File: src/rtl/dsp_mac_pkg.sv
// dsp_mac_pkg: OPMODE field positions and X/Z mux encodings shared by the MAC slice
package dsp_mac_pkg;
    localparam int OP_X       = 0;
    localparam int OP_Z       = 2;
    localparam int OP_PRE     = 4;
    localparam int OP_CIN     = 5;
    localparam int OP_PRESUB  = 6;
    localparam int OP_POSTSUB = 7;
    typedef enum logic [1:0] {X_ZERO, X_M, X_P, X_DAB} xsel_e;
    typedef enum logic [1:0] {Z_ZERO, Z_PCIN, Z_P, Z_C} zsel_e;
endpackage

File: src/rtl/dsp_mac_slice_if.sv
// dsp_mac_slice_if: operand, control and result bundle of the MAC slice
interface dsp_mac_slice_if #(
    parameter int A_WIDTH = 18,
    parameter int B_WIDTH = 18,
    parameter int P_WIDTH = 48
);
    logic                       ce;
    logic [A_WIDTH-1:0]         a;
    logic [B_WIDTH-1:0]         b;
    logic [B_WIDTH-1:0]         bcin;
    logic [B_WIDTH-1:0]         d;
    logic [P_WIDTH-1:0]         c;
    logic [P_WIDTH-1:0]         pcin;
    logic                       carryin;
    logic [7:0]                 opmode;
    logic                       in_valid;
    logic                       in_last;
    logic [A_WIDTH+B_WIDTH-1:0] m;
    logic [P_WIDTH-1:0]         p;
    logic [P_WIDTH-1:0]         pcout;
    logic [B_WIDTH-1:0]         bcout;
    logic                       carryout;
    logic                       carryoutf;
    logic                       out_valid;
    logic                       out_last;
    logic                       overflow;
    logic                       patterndetect;
    modport master (
        output ce, a, b, bcin, d, c, pcin, carryin, opmode, in_valid, in_last,
        input  m, p, pcout, bcout, carryout, carryoutf, out_valid, out_last, overflow, patterndetect
    );
    modport slave (
        input  ce, a, b, bcin, d, c, pcin, carryin, opmode, in_valid, in_last,
        output m, p, pcout, bcout, carryout, carryoutf, out_valid, out_last, overflow, patterndetect
    );
endinterface

File: src/rtl/dsp_delay_line.sv
// dsp_delay_line: N-stage register chain with clock enable and async reset; N=0 is a wire
module dsp_delay_line #(
    parameter int W = 1,
    parameter int N = 1
) (
    input  logic         clk,
    input  logic         rst,
    input  logic         ce,
    input  logic [W-1:0] d,
    output logic [W-1:0] q
);
    if (N == 0) begin : g_wire
        assign q = d;
    end else begin : g_regs
        logic [W-1:0] r [N];
        // shift the chain only when enabled so a stall freezes every stage
        always_ff @(posedge clk or posedge rst) begin
            if (rst) begin
                for (int i = 0; i < N; i++) r[i] <= '0;
            end else if (ce) begin
                r[0] <= d;
                for (int i = 1; i < N; i++) r[i] <= r[i-1];
            end
        end
        assign q = r[N-1];
    end
endmodule

File: src/rtl/dsp_mac_slice.sv
// dsp_mac_slice: pre-adder, signed multiplier and post-adder/accumulator with frame handling
module dsp_mac_slice
    import dsp_mac_pkg::*;
#(
    parameter int                 A_WIDTH    = 18,
    parameter int                 B_WIDTH    = 18,
    parameter int                 P_WIDTH    = 48,
    parameter int                 IN_REGS    = 1,
    parameter int                 MREG       = 1,
    parameter string              B_INPUT    = "DIRECT",
    parameter string              CARRYINSEL = "OPMODE5",
    parameter int                 SATURATE   = 0,
    parameter logic [P_WIDTH-1:0] PATTERN    = '0,
    parameter logic [P_WIDTH-1:0] MASK       = '1
) (
    input logic            clk,
    input logic            rst,
    dsp_mac_slice_if.slave bus
);
    localparam int M_WIDTH = A_WIDTH + B_WIDTH;
    localparam int S_WIDTH = A_WIDTH + 2 * B_WIDTH + P_WIDTH + 11;
    localparam bit CASC    = B_INPUT == "CASCADE";
    localparam bit CIN_OP  = CARRYINSEL == "OPMODE5";
    localparam bit SAT     = SATURATE != 0;

    logic [A_WIDTH-1:0] a1, a2;
    logic [B_WIDTH-1:0] b1, b2, d1, d2, bb;
    logic [P_WIDTH-1:0] c1, c2;
    logic [7:0]         op1, op2;
    logic               ci1, ci2, v1, v2, l1, l2;
    logic [M_WIDTH-1:0] mc, m2;
    logic [P_WIDTH-1:0] x, z, pn, p;
    logic [P_WIDTH:0]   sum, sw;
    logic               cin, ovf, pd, first, co, ovr, pdr, ov_valid, ov_last;
    xsel_e              xs;
    zsel_e              zs;

    dsp_delay_line #(.W(S_WIDTH), .N(IN_REGS)) u_in (
        .clk(clk), .rst(rst), .ce(bus.ce),
        .d({bus.a, CASC ? bus.bcin : bus.b, bus.d, bus.c, bus.opmode, bus.carryin, bus.in_valid, bus.in_last}),
        .q({a1, b1, d1, c1, op1, ci1, v1, l1})
    );

    // pre-adder wraps at B_WIDTH, then a full-width signed multiply
    always_comb begin
        bb = op1[OP_PRE] ? (op1[OP_PRESUB] ? d1 - b1 : d1 + b1) : b1;
        mc = $signed({{B_WIDTH{a1[A_WIDTH-1]}}, a1}) * $signed({{A_WIDTH{bb[B_WIDTH-1]}}, bb});
    end

    dsp_delay_line #(.W(M_WIDTH + S_WIDTH), .N(MREG)) u_m (
        .clk(clk), .rst(rst), .ce(bus.ce),
        .d({mc, a1, b1, d1, c1, op1, ci1, v1, l1}),
        .q({m2, a2, b2, d2, c2, op2, ci2, v2, l2})
    );

    // post-adder: unsigned P_WIDTH+1 sum for carry/borrow, sign-extended copy for overflow
    always_comb begin
        xs  = xsel_e'(op2[OP_X +: 2]);
        zs  = zsel_e'(op2[OP_Z +: 2]);
        x   = xs == X_M   ? {{(P_WIDTH-M_WIDTH){m2[M_WIDTH-1]}}, m2} :
              xs == X_P   ? (first ? '0 : p) :
              xs == X_DAB ? P_WIDTH'({d2, a2, b2}) : '0;
        z   = zs == Z_PCIN ? bus.pcin :
              zs == Z_P    ? (first ? '0 : p) :
              zs == Z_C    ? c2 : '0;
        cin = CIN_OP ? op2[OP_CIN] : ci2;
        sum = op2[OP_POSTSUB] ? {1'b0, z} - {1'b0, x} - {{P_WIDTH{1'b0}}, cin}
                              : {1'b0, z} + {1'b0, x} + {{P_WIDTH{1'b0}}, cin};
        sw  = op2[OP_POSTSUB] ? {z[P_WIDTH-1], z} - {x[P_WIDTH-1], x} - {{P_WIDTH{1'b0}}, cin}
                              : {z[P_WIDTH-1], z} + {x[P_WIDTH-1], x} + {{P_WIDTH{1'b0}}, cin};
        ovf = SAT && (sw[P_WIDTH] ^ sw[P_WIDTH-1]);
        pn  = ovf ? (sw[P_WIDTH] ? {1'b1, {(P_WIDTH-1){1'b0}}} : {1'b0, {(P_WIDTH-1){1'b1}}})
                  : sum[P_WIDTH-1:0];
        pd  = ((pn ^ PATTERN) & ~MASK) == '0;
    end

    // P stage: results move only on enabled valid beats; LAST re-arms the frame start
    always_ff @(posedge clk or posedge rst) begin
        if (rst) begin
            p        <= '0;
            co       <= 1'b0;
            ovr      <= 1'b0;
            pdr      <= 1'b0;
            ov_valid <= 1'b0;
            ov_last  <= 1'b0;
            first    <= 1'b1;
        end else if (bus.ce) begin
            ov_valid <= v2;
            ov_last  <= v2 & l2;
            if (v2) begin
                p     <= pn;
                co    <= sum[P_WIDTH];
                ovr   <= ovf;
                pdr   <= pd;
                first <= l2;
            end
        end
    end

    assign bus.m             = m2;
    assign bus.bcout         = b1;
    assign bus.p             = p;
    assign bus.pcout         = p;
    assign bus.carryout      = co;
    assign bus.carryoutf     = co;
    assign bus.overflow      = ovr;
    assign bus.patterndetect = pdr;
    assign bus.out_valid     = ov_valid;
    assign bus.out_last      = ov_last;
endmodule

File: src/flat_wrapper.sv
// flat-port wrapper written by rule: the top's interface ports become plain ports
module dsp_mac_slice_flat import dsp_mac_pkg::*;
#(
    parameter int                 A_WIDTH    = 18,
    parameter int                 B_WIDTH    = 18,
    parameter int                 P_WIDTH    = 48,
    parameter int                 IN_REGS    = 1,
    parameter int                 MREG       = 1,
    parameter string              B_INPUT    = "      ",
    parameter string              CARRYINSEL = "       ",
    parameter int                 SATURATE   = 0,
    parameter logic [P_WIDTH-1:0] PATTERN    = '0,
    parameter logic [P_WIDTH-1:0] MASK       = '1
)
  (clk, rst, bus_ce, bus_a, bus_b, bus_bcin, bus_d, bus_c, bus_pcin, bus_carryin, bus_opmode, bus_in_valid, bus_in_last, bus_m, bus_p, bus_pcout, bus_bcout, bus_carryout, bus_carryoutf, bus_out_valid, bus_out_last, bus_overflow, bus_patterndetect);
  dsp_mac_slice_if #(.A_WIDTH(A_WIDTH), .B_WIDTH(B_WIDTH), .P_WIDTH(P_WIDTH)) bus_i ();
  input logic clk;
  input logic rst;
  input wire logic [$bits(bus_i.ce)-1:0] bus_ce;
  input wire logic [$bits(bus_i.a)-1:0] bus_a;
  input wire logic [$bits(bus_i.b)-1:0] bus_b;
  input wire logic [$bits(bus_i.bcin)-1:0] bus_bcin;
  input wire logic [$bits(bus_i.d)-1:0] bus_d;
  input wire logic [$bits(bus_i.c)-1:0] bus_c;
  input wire logic [$bits(bus_i.pcin)-1:0] bus_pcin;
  input wire logic [$bits(bus_i.carryin)-1:0] bus_carryin;
  input wire logic [$bits(bus_i.opmode)-1:0] bus_opmode;
  input wire logic [$bits(bus_i.in_valid)-1:0] bus_in_valid;
  input wire logic [$bits(bus_i.in_last)-1:0] bus_in_last;
  output wire logic [$bits(bus_i.m)-1:0] bus_m;
  output wire logic [$bits(bus_i.p)-1:0] bus_p;
  output wire logic [$bits(bus_i.pcout)-1:0] bus_pcout;
  output wire logic [$bits(bus_i.bcout)-1:0] bus_bcout;
  output wire logic [$bits(bus_i.carryout)-1:0] bus_carryout;
  output wire logic [$bits(bus_i.carryoutf)-1:0] bus_carryoutf;
  output wire logic [$bits(bus_i.out_valid)-1:0] bus_out_valid;
  output wire logic [$bits(bus_i.out_last)-1:0] bus_out_last;
  output wire logic [$bits(bus_i.overflow)-1:0] bus_overflow;
  output wire logic [$bits(bus_i.patterndetect)-1:0] bus_patterndetect;
  assign bus_i.ce = bus_ce;
  assign bus_i.a = bus_a;
  assign bus_i.b = bus_b;
  assign bus_i.bcin = bus_bcin;
  assign bus_i.d = bus_d;
  assign bus_i.c = bus_c;
  assign bus_i.pcin = bus_pcin;
  assign bus_i.carryin = bus_carryin;
  assign bus_i.opmode = bus_opmode;
  assign bus_i.in_valid = bus_in_valid;
  assign bus_i.in_last = bus_in_last;
  assign bus_m = bus_i.m;
  assign bus_p = bus_i.p;
  assign bus_pcout = bus_i.pcout;
  assign bus_bcout = bus_i.bcout;
  assign bus_carryout = bus_i.carryout;
  assign bus_carryoutf = bus_i.carryoutf;
  assign bus_out_valid = bus_i.out_valid;
  assign bus_out_last = bus_i.out_last;
  assign bus_overflow = bus_i.overflow;
  assign bus_patterndetect = bus_i.patterndetect;
  dsp_mac_slice #(.A_WIDTH(A_WIDTH), .B_WIDTH(B_WIDTH), .P_WIDTH(P_WIDTH), .IN_REGS(IN_REGS), .MREG(MREG), .B_INPUT(B_INPUT), .CARRYINSEL(CARRYINSEL), .SATURATE(SATURATE), .PATTERN(PATTERN), .MASK(MASK)) u_core (.clk(clk), .rst(rst), .bus(bus_i));
endmodule
File: config.mk
export PLATFORM = ihp-sg13g2
export DESIGN_NAME = dsp_mac_slice_flat
export DESIGN_NICKNAME = d
export VERILOG_FILES = /design/src/rtl/dsp_mac_pkg.sv /design/src/rtl/dsp_mac_slice_if.sv /design/src/rtl/dsp_delay_line.sv /design/src/rtl/dsp_mac_slice.sv /design/src/flat_wrapper.sv
export SDC_FILE = /design/constraint.sdc
export NUM_CORES = 2
export LEC_CHECK = 0
export BUFFER_PORTS_ARGS = -buffer_cell sg13g2_buf_2
export CORE_MARGIN = 20
export CORE_UTILIZATION = 55
export CTS_CLUSTER_SIZE = 5
export DETAILED_ROUTE_END_ITERATION = 8
export GPL_TIMING_DRIVEN = 0
export MAX_ROUTING_LAYER = Metal4
export PLACE_DENSITY = 0.74
export SETUP_SLACK_MARGIN = 0.4
export SLEW_MARGIN = 20
export SYNTH_ARGS = -nofsm -noshare
export SYNTH_HDL_FRONTEND = slang
export SYNTH_SLANG_ARGS = --single-unit
File: constraint.sdc
create_clock -name clk -period 8 [get_ports clk]
set_clock_uncertainty 0.15 [all_clocks]
set_input_delay 1.6 -clock clk [delete_from_list [all_inputs] [get_ports clk]]
set_output_delay 1.6 -clock clk [all_outputs]
set_load 0.01 [all_outputs]
==> flow_summary.yaml <==
status:
  status: "finished, violations left"
  violations: "max-fanout violations"
cts:
  root_buffer: "buf_16"
  holdBufCountCts: 0
  cts_buffer_depth: 3
  cts.sinks: 305
  tritoncts: "built"
  h-tree-depth: 4
  cts_buffers: 78
  clk_latency_ns: 0.35
  path_clk_slew_ns: 0.02
global_routing:
  grt_first_pass_wirelength_um: 299600
  overflow: 0
  grt_pass1_vias: 40220
  grt_antenna_before_repair: 0
  grt_max_degree: 17
  track_usage: 0.2247
sta:
  hold_violations: 0
  max_freq_mhz: 136.1
  drv_fanout: 1
  finalSetupViolCount: 0
  layout_worst_path_cycle_share: 0.9185
  max_slew_margin: 0.7643
  worst-slew-pin-transition_ns: 0.5909
  finalCriticalPeriod_ns: 7.348
  rsz0062_at_grt: "no"
  maxSlewViolCount: 0
worst_setup_path:
  endpoint_kind: "register"
  critPathMaxStageDelay_ns: 0.28
  rr_worst_depth: 54
  r2r_setup_slack_ns: 0.65
  required_ns: 8.05
  critPathMaxFanout: 8
  worst_path_max_delay_cell: "a221oi_1"
  startpoint_type: "register"
  cp.depth: 54
  critical_path_buf_inv_count: 18
  cp_top_family: "compound AO/OA/AOI/OAI gates"
  path_class: "register to register"
  crit_arrival_ns: 7.40
place:
  dpl_cell_area_um2: 75820
  dp_hpwl_um: 171900
  gp_congestion: 0.6992
  port_buffers: 316
  placed_cells_incl_taps: 6414
die:
  initial_utilization: 0.5552
  die_w_um: 398.1
  fp.coreArea_um2: 127100
  dieArea_um2: 158500
  pin_count: 338
  tap_cells: 0
  die_h_um: 398.1
  rows: 94
hold_path:
  whs_path_depth: 1
  min_path_type: "register to register"
detailed_routing:
  vias: 44020
  first_pass_iters: 5
  wirelength_um: 207500
  drt_iter0_markers: 3740
  final_antenna_net_count: 0
  drc_errors: 0
  drt-vias-per-instance: 6.705
  wl_per_cell_um: 31.60
finish:
  n_antenna_cell: 0
  multi_input_area_um2: 48990
  regArea_um2: 14940
  final_area_um2: 80380
  drive_gt1_frac: 0.1018
  area_growth_pct: 13.93
  nets: 6746
  final_cells: 6565
  layout_common_cells: "buf_1 (873), nand2_1 (708), xnor2_1 (548), o21ai_1 (547), nor2_1 (472)"
  fill_cells: 6956
  final_common_cell: "buf_1"
logic_synthesis:
  synth_top_area_frac: 0.2118
  synth_top_area_cell: "dfrbpq_1"
  ys_types: 39
  ys_warn_count: 1
  synthFlopType: "dfrbpq_1"
  yosys-top-cells-area: "dfrbpq_1 (21%), xnor2_1 (11%), mux2_1 (8.4%)"
  synth-seq-cells: 305
  syn-num-nets: 5948
  syn_avg_cell_area_um2: 12.23
  ys_seq_area_frac: 0.2118
  synthCells: 5766
  synthesis.area_um2: 70550
job:
  max_cap_viol_count: 0
## worst register-to-register path: cells and delay by family (launching register included)
kind,cells,stage delay (ns)
XOR/XNOR,2,0.30
multiplexers,1,0.14
AND/OR/NAND/NOR,8,1.05
AO/OA/AOI/OAI,25,3.08
flip-flops,1,0.17
buffers and inverters,18,2.27
## cell type report
class,count,share of cell area
clock buffers,81,0.04571
flip-flops and latches,305,0.1859
repair buffers,718,0.07458
tie cells,1,0.00009030
plain buffers,693,0.07402
multi-input cells,4617,0.6095
inverters,150,0.01020
## metal layers
layer | wire, µm | GRT usage | share of wire
Metal5 | 0 | - | 0
Metal4 | 20350 | 0.01269 | 0.098
Metal2 | 95200 | 0.3924 | 0.46
Metal3 | 91920 | 0.2600 | 0.44
## flip-flops by register name, summed over array words and instances (netlist names)
name,count
u_core.bus.carryout,1
u_core.bus.p,48
u_core.u_m.q,140
u_core.first,1
u_core.bus.out_valid,1
u_core.u_in.q,112
u_core.bus.out_last,1
u_core.bus.patterndetect,1
## through the flow
step	setup WS [ns]	utilization	setup TNS [ns]	hold WS, ns
2_1_floorplan	0.8993	-	0	0.1176
3_3_place_gp	-1.370	0.5778	-374.79	0.1229
3_5_place_dp	-0.02109	0.5967	-0.03766	0.1280
4_1_cts	0.4036	0.6267	0	0.1345
5_1_grt	0.2703	0.6326	0	0.1561
6_report	0.6519	0.6326	0	0.1371
## what timing repair did
action                                  4_1_cts  5_1_grt
gates cloned                                  0        0
setup buffers                                15       55
gates resized for setup                      10       70
pin swaps                                    11       64
endpoints found under the setup margin        9        9
## worst paths after layout
path                                                      start                                   end
max in group asynchronous                                   rst         u_core.u_in.q[40]$_DFFE_PP0P_
hold reg to reg            u_core.bus.patterndetect$_DFFE_PP0P_  u_core.bus.patterndetect$_DFFE_PP0P_
hold / removal             u_core.bus.patterndetect$_DFFE_PP0P_  u_core.bus.patterndetect$_DFFE_PP0P_
min in group asynchronous                                   rst         u_core.u_in.q[96]$_DFFE_PP0P_
setup reg to reg                   u_core.u_in.q[9]$_DFFE_PP0P_         u_core.u_m.q[146]$_DFFE_PP0P_
setup / recovery                   u_core.u_in.q[9]$_DFFE_PP0P_         u_core.u_m.q[146]$_DFFE_PP0P_
## cell usage after synthesis (121+ instances only)
cell type / count
a21o_1: 138
a21oi_1: 371
a22oi_1: 169
buf_1: 531
dfrbpq_1: 305
inv_1: 148
mux2_1: 328
nand2_1: 713
nand2b_1: 146
nand3_1: 150
nor2_1: 476
nor2b_1: 196
nor3_1: 121
o21ai_1: 547
xnor2_1: 548
xor2_1: 194
## logic make-up after synthesis
group | after synthesis | synth area share
DFF | 305 | 0.2118
AOI/OAI and AO/OA | 1308 | 0.1860
buffers and inverters | 843 | 0.09576
xor gates and xnor gates | 742 | 0.1527
muxes | 328 | 0.08437
other | 1 | 0.0001029
and+or+nand+nor | 2239 | 0.2693
Power is left out: the tool's default activity adds up to more than one toggle a clock period on the data nets, which glitch-free logic cannot reach.
